[config.mk]
export PLATFORM = asap7
export DESIGN_NAME = float_addsub_pipe
export DESIGN_NICKNAME = d
export VERILOG_FILES = /design/src/rtl/float_addsub_pipe.sv
export SDC_FILE = /design/constraint.sdc
export NUM_CORES = 1
export LEC_CHECK = 0
export ABC_AREA = 1
export BUFFER_PORTS_ARGS = -buffer_cell BUFx2_ASAP7_75t_R
export CAP_MARGIN = 20
export CORE_MARGIN = 1
export CORE_UTILIZATION = 30
export CORNER = BC
export DETAILED_ROUTE_END_ITERATION = 8
export PLACE_DENSITY_LB_ADDON = 0.15
export SLEW_MARGIN = 0
export SYNTH_ARGS = -nofsm -noshare
export SYNTH_HDL_FRONTEND = slang
export SYNTH_SLANG_ARGS = --single-unit
[constraint.sdc]
# times in ps, capacitances in fF
create_clock -name clk -period 320 [get_ports clk]
set_input_delay 32 -clock clk [delete_from_list [all_inputs] [get_ports clk]]
set_output_delay 32 -clock clk [all_outputs]
set_load 1 [all_outputs]
[src/rtl/float_addsub_pipe.sv]
// Three-stage pipelined add/subtract for the unsigned {exponent, mantissa} minifloat.
// Stages are align, arith and normalise. Valid/ready flow control collapses bubbles.
module float_addsub_pipe #(
  parameter int EXP_W = 3,
  parameter int MAN_W = 5
) (
  input  logic                   clk,
  input  logic                   reset,
  input  logic                   in_valid,
  output logic                   in_ready,
  input  logic [EXP_W+MAN_W-1:0] a,
  input  logic [EXP_W+MAN_W-1:0] b,
  input  logic                   op,
  output logic                   out_valid,
  input  logic                   out_ready,
  output logic [EXP_W+MAN_W-1:0] result,
  output logic                   ovf,
  output logic                   neg
);

  localparam int W    = EXP_W + MAN_W;
  localparam int LZ_W = $clog2(MAN_W + 1);
  localparam int CW   = (EXP_W > LZ_W) ? EXP_W : LZ_W;
  localparam logic [EXP_W-1:0] EXP_MAX = '1;

  typedef enum logic {OP_ADD = 1'b0, OP_SUB = 1'b1} op_e;

  // Leading-zero count of a nonzero mantissa, written as a priority encoder.
  function automatic logic [CW-1:0] lead_zeros(input logic [MAN_W-1:0] x);
    lead_zeros = CW'(MAN_W);
    for (int i = 0; i < MAN_W; i++) begin
      if (x[i]) lead_zeros = CW'(MAN_W - 1 - i);
    end
  endfunction

  // Pipeline state
  logic             v1, v2, v3;
  logic [EXP_W-1:0] emax1, emax2;
  logic [MAN_W-1:0] a_al1, b_al1;
  op_e              op1, op2;
  logic [MAN_W:0]   arith2;
  logic             neg2;

  // Flow control: a stage loads when it is empty or its occupant moves on.
  logic en1, en2, en3;
  assign en3       = !v3 || out_ready;
  assign en2       = !v2 || en3;
  assign en1       = !v1 || en2;
  assign in_ready  = en1;
  assign out_valid = v3;

  // ---------------- S1: align ----------------
  logic [EXP_W-1:0] ea, eb, emax_c;
  logic [MAN_W-1:0] ma, mb, a_al_c, b_al_c;

  always_comb begin
    ea     = a[W-1:MAN_W];
    eb     = b[W-1:MAN_W];
    ma     = a[MAN_W-1:0];
    mb     = b[MAN_W-1:0];
    emax_c = (ea >= eb) ? ea : eb;
    // A logical shift by MAN_W or more already yields zero.
    a_al_c = ma >> (emax_c - ea);
    b_al_c = mb >> (emax_c - eb);
  end

  // NOTE: clocked state uses non-blocking assignments so every stage samples
  // the pre-edge value of the stage before it.
  always_ff @(posedge clk or posedge reset) begin
    if (reset) begin
      v1    <= 1'b0;
      emax1 <= '0;
      a_al1 <= '0;
      b_al1 <= '0;
      op1   <= OP_ADD;
    end else if (en1) begin
      v1 <= in_valid;
      if (in_valid) begin
        emax1 <= emax_c;
        a_al1 <= a_al_c;
        b_al1 <= b_al_c;
        op1   <= op_e'(op);
      end
    end
  end

  // ---------------- S2: arith ----------------
  logic [MAN_W:0] arith_c;
  logic           neg_c;

  // NOTE: every always_comb output gets a default first so no path infers a latch.
  always_comb begin
    arith_c = '0;
    neg_c   = 1'b0;
    if (op1 == OP_ADD) begin
      arith_c = {1'b0, a_al1} + {1'b0, b_al1};
    end else if (a_al1 >= b_al1) begin
      arith_c = {1'b0, a_al1 - b_al1};
    end else begin
      neg_c = 1'b1;
    end
  end

  always_ff @(posedge clk or posedge reset) begin
    if (reset) begin
      v2     <= 1'b0;
      emax2  <= '0;
      arith2 <= '0;
      neg2   <= 1'b0;
      op2    <= OP_ADD;
    end else if (en2) begin
      v2 <= v1;
      if (v1) begin
        emax2  <= emax1;
        arith2 <= arith_c;
        neg2   <= neg_c;
        op2    <= op1;
      end
    end
  end

  // ---------------- S3: normalise ----------------
  logic [MAN_W-1:0] diff;
  logic [CW-1:0]    lz, k;
  logic [EXP_W-1:0] exp_inc;
  logic [W-1:0]     res_c;
  logic             ovf_c, negr_c;

  always_comb begin
    diff    = arith2[MAN_W-1:0];
    lz      = lead_zeros(diff);
    k       = (lz < CW'(emax2)) ? lz : CW'(emax2);
    exp_inc = emax2 + EXP_W'(1);
    res_c   = '0;
    ovf_c   = 1'b0;
    negr_c  = 1'b0;
    if (op2 == OP_ADD) begin
      if (!arith2[MAN_W]) begin
        res_c = {emax2, diff};
      end else if (emax2 != EXP_MAX) begin
        res_c = {exp_inc, arith2[MAN_W:1]};
      end else begin
        res_c = '1;
        ovf_c = 1'b1;
      end
    end else begin
      negr_c = neg2;
      // A negative difference was already forced to zero in S2.
      if (diff != '0) begin
        res_c = {emax2 - EXP_W'(k), diff << k};
      end
    end
  end

  always_ff @(posedge clk or posedge reset) begin
    if (reset) begin
      v3     <= 1'b0;
      result <= '0;
      ovf    <= 1'b0;
      neg    <= 1'b0;
    end else if (en3) begin
      v3 <= v2;
      if (v2) begin
        result <= res_c;
        ovf    <= ovf_c;
        neg    <= negr_c;
      end
    end
  end

endmodule

==> results of run 1 <==
==> cell usage after synthesis (all sizes together) <==
library cell	instances
AOI211	2
OAI22	4
OA211	1
DFFASRHQN	38
AND2	8
OA22	3
AO22	2
INV	63
AND4	2
FA	7
XNOR2	5
AO21	33
NOR2	47
XOR2	3
OR3	1
AOI22	4
AND5	1
OR2	5
AOI21	21
NOR3	2
TIEHI	1
AO32	1
OA31	1
AND3	8
NAND2	45
OA21	10
NAND3	3
BUF	8
OAI21	34
==> metal layers <==
layer / track usage / share of wire
M2: 0.113 / 0.39
M3: 0.121 / 0.54
M4: 0.0192 / 0.053
M5: 0.0123 / 0.018
M6: 0 / 0
M7: 0 / 0
==> flip-flops by register name (all words and copies together) (netlist names) <==
signal     count
emax1          3
out_valid      1
arith2         6
emax2          3
op1            1
neg2           1
a_al1          5
v2             1
neg            1
ovf            1
v1             1
result         8
op2            1
b_al1          5
==> per-stage QoR <==
stage	instance area, um^2	setup WS, ps	hold slack [ps]	cells	total power [mW]
finish	52.0	62.7	4.03	523	0.951
CTS	52.0	62.9	3.67	523	0.963
floorplan	46.5	78.5	27.7	400	0.751
global placement	51.0	69.9	39.5	514	0.823
global route	52.0	48.6	3.54	523	0.996
detailed placement	51.0	66.1	39.6	514	0.825
==> power by group through the flow <==
| stage | logic, mW | registers (mW) | clock network (mW) |
|---|---|---|---|
| finish | 0.530 | 0.284 | 0.137 |
| global route | 0.561 | 0.289 | 0.146 |
| CTS | 0.536 | 0.285 | 0.141 |
| detailed placement | 0.535 | 0.290 | 0 |
| global placement | 0.533 | 0.290 | 0 |
| floorplan | 0.478 | 0.273 | 0 |
==> cell families after synthesis <==
family / Yosys count
AOI/OAI and AO/OA: 116
xor gates and xnor gates: 8
adders and majority gates: 7
buffers and inverters: 71
DFF: 38
other: 1
and+or+nand+nor: 122
==> area by class of cell <==
| class | count | share of cell area |
|---|---|---|
| multi-input combinational | 253 | 0.520 |
| tie | 38 | 0.0320 |
| clock buffer | 8 | 0.0191 |
| timing repair buffer | 35 | 0.0496 |
| tap | 88 | 0.0493 |
| sequential | 38 | 0.277 |
| inverter | 63 | 0.0535 |
==> worst min-delay path by stage <==
stage | from | endpoint | slack [ps] | cells past startpoint
after global placement | result[5] | result[5] | 40 | 1
after floorplan | out_ready | out_valid | 28 | 1
after global routing | in_valid | v1 | 4 | 2
after detailed placement | result[1] | result[1] | 40 | 1
final | b[5] | emax1[0] | 4 | 3
after CTS | b[5] | emax1[0] | 4 | 3
==> critical path, delay by kind of cell (launching register included) <==
family / cells / cell delay (ps)
AOI/OAI and AO/OA: 2 / 25
adders and majority gates: 3 / 67
buffers and inverters: 2 / 28
DFF: 1 / 50
and+or+nand+nor: 5 / 73
==> repair_timing <==
action | 4_1_cts | 5_1_grt
hold buffers | 1 | 0
setup endpoints to repair | 0 | 0
endpoints found under the hold margin | 1 | 0
==> results.toml, run 1 <==
[drt]
firstDrtPassIters = 2
drt-m2-wl_um = 326
wl_m4_um = 44
ant_nets = 0
vias = 3014
first_iter_violations = 33
post_drt_wl_per_cell_um = 1.59
drc_errors = 0
routed_wirelength_um = 832
vias_per_cell = 5.76
route.m3.wl_um = 446

[logic_synthesis]
synth-simple-area-share = 0.253
netlist_instances = 363
synth_cell_types = 33
avgSynthCellArea_um2 = 0.124
synth_comb_area_leader = "compound AO/OA/AOI/OAI gates"
netlist_area_um2 = 44.8
ys_ff_latch = 38
synth_xor_area_frac = 0.0286
yosysSeqAreaShare = 0.321
synth.top_cell.area_share = 0.321
synthTopCellsByArea = "DFFASRHQNx1, OAI21x1, NOR2x1"
synth_compound_area_frac = 0.290
yosys_warnings = 1
synth_top_cell_by_area = "DFFASRHQNx1"
synthAdderAreaFrac = 0.0319

[global_routing]
grt-ovfl-total = 0
grt_max_degree = 26
grt_pass1_vias = 2990
grt_pass1_wl_um = 1410
grt_usage = 0.0551

[clock_network]
path_clk_slew_ps = 18
cts_max_path_buffers = 2
clk_latency_ps = 43
postCtsSetupRepairBufs = 0
cts_tree = "done"
htree_levels = 2
cts.repair.resized = 0
cts_buffers = 5
clock_tree.root_cell = "BUFx4"
cts_sinks = 38

[setup_path]
ff2ff_path_depth = 12
cp-endpoint = "neg2"
slowest_stage = "DFFASRHQNx1"
cp_common_cell = "FAx1"
cpPeakStageDelay_ps = 50
crit_arrival_ps = 286
cp_cell_sequence = "INVx1, NOR2x1, FAx1, FAx1, INVx1, FAx1, OAI21x1, OR2x2, NAND2x1, NAND2x1, NOR2x1, AO21x1"
rr_endpoint = "neg2"
rrSetupSlack_ps = 63
critPathRequiredTime_ps = 349
critPathMaxFanout = 5
cp-startpoint = "a_al1[0]"
startpoint_type = "register"
critPathCaptureType = "register"
reg2reg_from = "a_al1[0]"
critPathKind = "register to register"

[die]
coreArea_um2 = 144
die_x_um = 14.2
io_pins = 33
die_h_um = 14.2
die_area_um2 = 202
start_util = 0.311
num_rows = 44

[timing]
clock.fmax_ghz = 3.89
hold_violations = 0
post-route-period-util = 0.804
fin_skew_ps = 2.82
slew_headroom = 0.514
finalCriticalPeriod_ps = 257
tns_ps = 0
finalSetupViolations = 0
grt_setup_unrepaired = "false"
finalMaxSlewViolations = 0
worst_pin_slew_ps = 155

[place]
place_congestion = 0.509
portBuffers = 32
hpwl_um = 693

[power]
clock_power_share = 0.144
p_switching_mw = 0.433
vdd_drop_max_mv = 2.91
power_frac_comb = 0.557
cellPowerDensity_mw_per_mm2 = 18300
p_leak_nw = 24.9
switching_share = 0.455
power_frac_seq = 0.299
intPower_mw = 0.518

[finish]
nets = 462
ff_latch_area_um2 = 14.4
drive_above_1_share = 0.193
final_cell_mix = "INVx1, NOR2x1, NAND2x1"
syn_to_final_growth_pct = 16.0
fillCellCount = 737
n_antenna_cell = 0
multi_input_comb_area_um2 = 27.0
fin_util = 0.360
layout_commonest_cell = "INVx1"

[min_path]
hp-class = "primary input to register"

[outcome]
outcome = "finished, final reports clean"

[run]
drv_cap = 0
No activity file was read; power rests on OpenSTA's default activity.
==> run 2, diff against run 1 <==
clock period = 261 ps   (was 320 ps; I/O delays follow)
==> run 2 against run 1 <==
Net effect: register-to-register slack worse by 46 ps; combinational power rose by 28%; clock power increased by 6%; global-route usage down 0.15 points; utilization increased by 0.77 points; die area stayed put; worst hold slack worse by 2.8 ps; fmax is 5.1% higher; cell count up 2.9%; highest routed layer unchanged.
==> results.toml, run 2 (synthesis results as in run 1) <==
[timing]
finalSetupViolations = 0
layout_setup_ws_ps = 16.3
finalMaxSlewViolations = 0
grt_setup_unrepaired = "false"
finalCriticalPeriod_ps = 245
post-route-period-util = 0.938
hold_violations = 0
slew_headroom = 0.728
clock.fmax_ghz = 4.09
fin_skew_ps = 3.01
tns_ps = 0
worst_pin_slew_ps = 86.9
whs_ps = 1.19

[setup_path]
rrSetupSlack_ps = 16
rr_endpoint = "neg2"
critPathRequiredTime_ps = 291
crit_arrival_ps = 275
critPathKind = "register to register"
critPathCaptureType = "register"
startpoint_type = "register"
critPathMaxFanout = 5
ff2ff_path_depth = 11
reg2reg_from = "b_al1[0]"

[clock_network]
clk_latency_ps = 43
clock_tree.root_cell = "BUFx4"
path_clk_slew_ps = 18
postCtsSetupRepairBufs = 0
cts_tree = "done"
cts_max_path_buffers = 2
cts_sinks = 38
cts_buffers = 5
htree_levels = 2

[drt]
routed_wirelength_um = 811
first_iter_violations = 50
vias_per_cell = 5.71
ant_nets = 0
firstDrtPassIters = 3
post_drt_wl_per_cell_um = 1.51
drc_errors = 0
vias = 3070

[power]
vdd_drop_max_mv = 4.33
p_leak_nw = 25.7
cellPowerDensity_mw_per_mm2 = 21800

[finish]
fin_util = 0.368
n_antenna_cell = 0
regMostFlops = "result"
reg_top3 = "result x8, arith2 x6"
syn_to_final_growth_pct = 18.5
final_cell_mix = "INVx1, NOR2x1, NAND2x1"
drive_above_1_share = 0.222
nets = 477
layout_commonest_cell = "INVx1"
largest_reg_flops = 8

[place]
hpwl_um = 694
portBuffers = 32
pre_cts_slack_ps = 10.2
place_congestion = 0.505

[global_routing]
grt-ovfl-total = 0
grt_max_degree = 39
grt_pass1_wl_um = 1390
grt_usage = 0.0536
grt_pass1_vias = 3055

[die]
start_util = 0.311
die_h_um = 14.2
io_pins = 33
num_rows = 44
die_x_um = 14.2
die_area_um2 = 202
coreArea_um2 = 144

[outcome]
outcome = "finished, final reports clean"

[min_path]
hold_depth = 2
hp-class = "primary input to register"
min_from = "b[4]"
hold_end = "b_al1[4]"

[run]
drv_cap = 0
run 2: changes by cell type in the layout (fill, tap and decap cells not counted):
cell    change
BUFx2       +3
INVx3       +2
BUFx12      -1
BUFx3      +11
INVx1       -1
INVx2       +1
run 2: final cells by class:
| cell class | instances | area, um^2 |
|---|---|---|
| fill | 768 | 91.2 |
| timing repair buffer | 50 | 3.83 |
| clock buffer | 6 | 0.685 |
| multi-input combinational | 253 | 27.0 |
| inverter | 63 | 2.80 |
| tap | 88 | 2.57 |
| clock inverter | 2 | 0.146 |
| sequential | 38 | 14.4 |
| tie | 38 | 1.66 |
run 2: timing repair:
| item | CTS | global route |
|---|---|---|
| setup endpoints to repair | 0 | 1 |
| hold buffers | 5 | 0 |
| hold endpoints to repair | 4 | 0 |
| gates resized for setup | 0 | 1 |
run 2: metal layers:
metal / vias up / wire length [um] / share of wire / global-route usage
M3: 78 / 449 / 0.55 / 0.122
M2: 1682 / 302 / 0.37 / 0.109
M5: 0 / 14 / 0.017 / 0.0115
M7: - / 0 / 0 / 0
M1: 1293 / - / - / -
M6: 0 / 0 / 0 / 0
M4: 17 / 45 / 0.055 / 0.0152
run 2: worst max path at each step:
stage          depth (start not counted)  startpoint   end  slack (ps)
2_1_floorplan                         12    a_al1[0]  neg2          19
5_1_grt                               11    b_al1[0]  neg2           2
4_1_cts                               11    b_al1[1]  neg2           8
3_3_place_gp                          11    b_al1[1]  neg2          15
6_report                              11    b_al1[0]  neg2          16
3_5_place_dp                          11    b_al1[1]  neg2          10
run 2: metrics by stage:
stage	area, um^2	instances	total power, mW
2_1_floorplan	46.5	400	0.921
3_3_place_gp	51.9	525	1.03
3_5_place_dp	51.9	525	1.03
4_1_cts	53.1	538	1.17
5_1_grt	53.1	538	1.22
6_report	53.1	538	1.16
run 2: worst max-delay path, stage by stage (launching register included):
cell and delay (ps):
DFFASRHQNx1 55, NOR2x1 15, FAx1 19, FAx1 21, INVx1 13, FAx1 27, OAI21x1 13, OR2x2 18
NAND2x1 18, NAND2x1 12, NOR2x1 8, AO21x1 13
run 2: power by group:
part / total (mW) / switching [mW] / internal, mW / leakage (nW)
clock network: 0.145 / 0.0778 / 0.0671 / 0.631
logic: 0.680 / 0.400 / 0.280 / 20.6
registers: 0.336 / 0.0580 / 0.278 / 4.40
total: 1.16 / 0.536 / 0.625 / 25.7
==> run 3, diff against run 2 <==
CELL_PAD_IN_SITES_DETAIL_PLACEMENT = 1   (was default)
CELL_PAD_IN_SITES_GLOBAL_PLACEMENT = 2   (was default)
==> run 3 against run 2 <==
Net effect: clock skew shrank 0.53 ps; sequential power hardly changed; cell count is 0.56% higher; power increased by 0.68%; clock-buffer cell count down 1; clock power decreased by 6%; utilization grew 0.14 points; global-route usage grew 0.72 points; fmax down 1.1%; die area is the same; non-clock buffer count grew 3; critical endpoint is now arith2[3]; largest cell class unchanged.
==> results.toml, run 3 (synthesis results as in run 1) <==
[finish]
final_cell_mix = "INVx1, NOR2x1, NAND2x1"
largest_reg_flops = 8
drive_above_1_share = 0.225
regMostFlops = "result"
fin_cells = 541
nets = 480
postLayoutCellArea_um2 = 53.3
n_antenna_cell = 0
syn_to_final_growth_pct = 18.9
layout_commonest_cell = "INVx1"
fillCellCount = 909
reg_top3 = "result x8, arith2 x6"

[min_path]
hp-class = "primary input to register"

[power]
p_leak_nw = 25.8
vdd_drop_max_mv = 3.01
cellPowerDensity_mw_per_mm2 = 21900

[place]
dpl.cell_count = 526
pre_cts_slack_ps = 15.8
placed_area_um2 = 52.1
portBuffers = 32
hpwl_um = 777
place_congestion = 0.523

[timing]
tns_ps = 0
layout_setup_ws_ps = 13.6
clock.fmax_ghz = 4.04
whs_ps = 4.70
finalCriticalPeriod_ps = 247
grt_setup_unrepaired = "false"
slew_headroom = 0.607
finalMaxSlewViolations = 0
fin_skew_ps = 2.48
finalSetupViolations = 0
worst_pin_slew_ps = 126
hold_violations = 0
post-route-period-util = 0.948

[die]
num_rows = 44
die_area_um2 = 202
die_h_um = 14.2
coreArea_um2 = 144
start_util = 0.311
die_x_um = 14.2
io_pins = 33

[clock_network]
postCtsSetupRepairBufs = 0
htree_levels = 2
cts_tree = "done"
cts_buffers = 5
cts_max_path_buffers = 2
cts.repair.resized = 0
clk_latency_ps = 43
cts_hold_buf = 7
path_clk_slew_ps = 19
cts_sinks = 38
clock_tree.root_cell = "BUFx4"

[setup_path]
critPathMaxFanout = 3
critPathCaptureType = "register"
startpoint_type = "register"
critPathKind = "register to register"
critPathRequiredTime_ps = 300
crit_arrival_ps = 287

[global_routing]
grt_pass1_vias = 3221
grt-ovfl-total = 0
grt_max_degree = 21
grt_pass1_wl_um = 1550
grt_usage = 0.0607

[outcome]
outcome = "finished, final reports clean"

[run]
drv_cap = 0

[drt]
vias = 3139
first_iter_violations = 48
firstDrtPassIters = 2
routed_wirelength_um = 912
post_drt_wl_per_cell_um = 1.69
ant_nets = 0
drc_errors = 0
vias_per_cell = 5.80
## run 3: critical path, stage by stage, from the launching register on
cell and delay (ps):
DFFASRHQNx1 45, INVx1 24, FAx1 26, FAx1 21, INVx1 13, FAx1 27, OAI21x1 12, OR2x2 18
NAND2x1 12, BUFx3 18, NOR2x1 7, OA22x2 19
## run 3: where the power goes
part           leakage [nW]  total (mW)  internal, mW  switching (mW)
Combinational          20.8       0.696         0.287           0.408
Clock                 0.560       0.137        0.0529          0.0842
Sequential             4.40       0.336         0.278          0.0577
Total                  25.8        1.17         0.618           0.550
## run 3: path summary, 6_finish.rpt
path,start,end,slack (ps),depth (start not counted)
worst min-delay path,op,op1,5,3
worst min register to register,result[7],result[7],40,1
max in group asynchronous,reset,b_al1[4],186,3
min in group asynchronous,reset,out_valid,10,2
worst max-delay path,b_al1[1],arith2[3],14,11
worst max register to register,b_al1[1],arith2[3],14,11
## run 3: final cells by class
class,instances,area [um^2],area share
clock buffer,5,0.510,0.00957
clock inverter,3,0.248,0.00465
inverter,63,2.78,0.0522
multi-input combinational,253,27.0,0.507
sequential,38,14.4,0.270
tap,88,2.57,0.0481
tie,38,1.66,0.0312
timing repair buffer,53,4.13,0.0774
## run 3: stage by stage
stage | power (mW) | util
2_1_floorplan | 0.921 | -
6_report | 1.17 | 0.369
4_1_cts | 1.18 | 0.369
3_3_place_gp | 1.04 | 0.361
5_1_grt | 1.23 | 0.369
3_5_place_dp | 1.05 | 0.361
## run 3: per-layer routing
layer	global-route usage	wire length [um]	vias to the layer above
M7	0	0	-
M6	0	0	0
M5	0.0163	22	0
M4	0.0146	33	18
M3	0.139	504	66
M2	0.121	351	1757
M1	-	-	1298
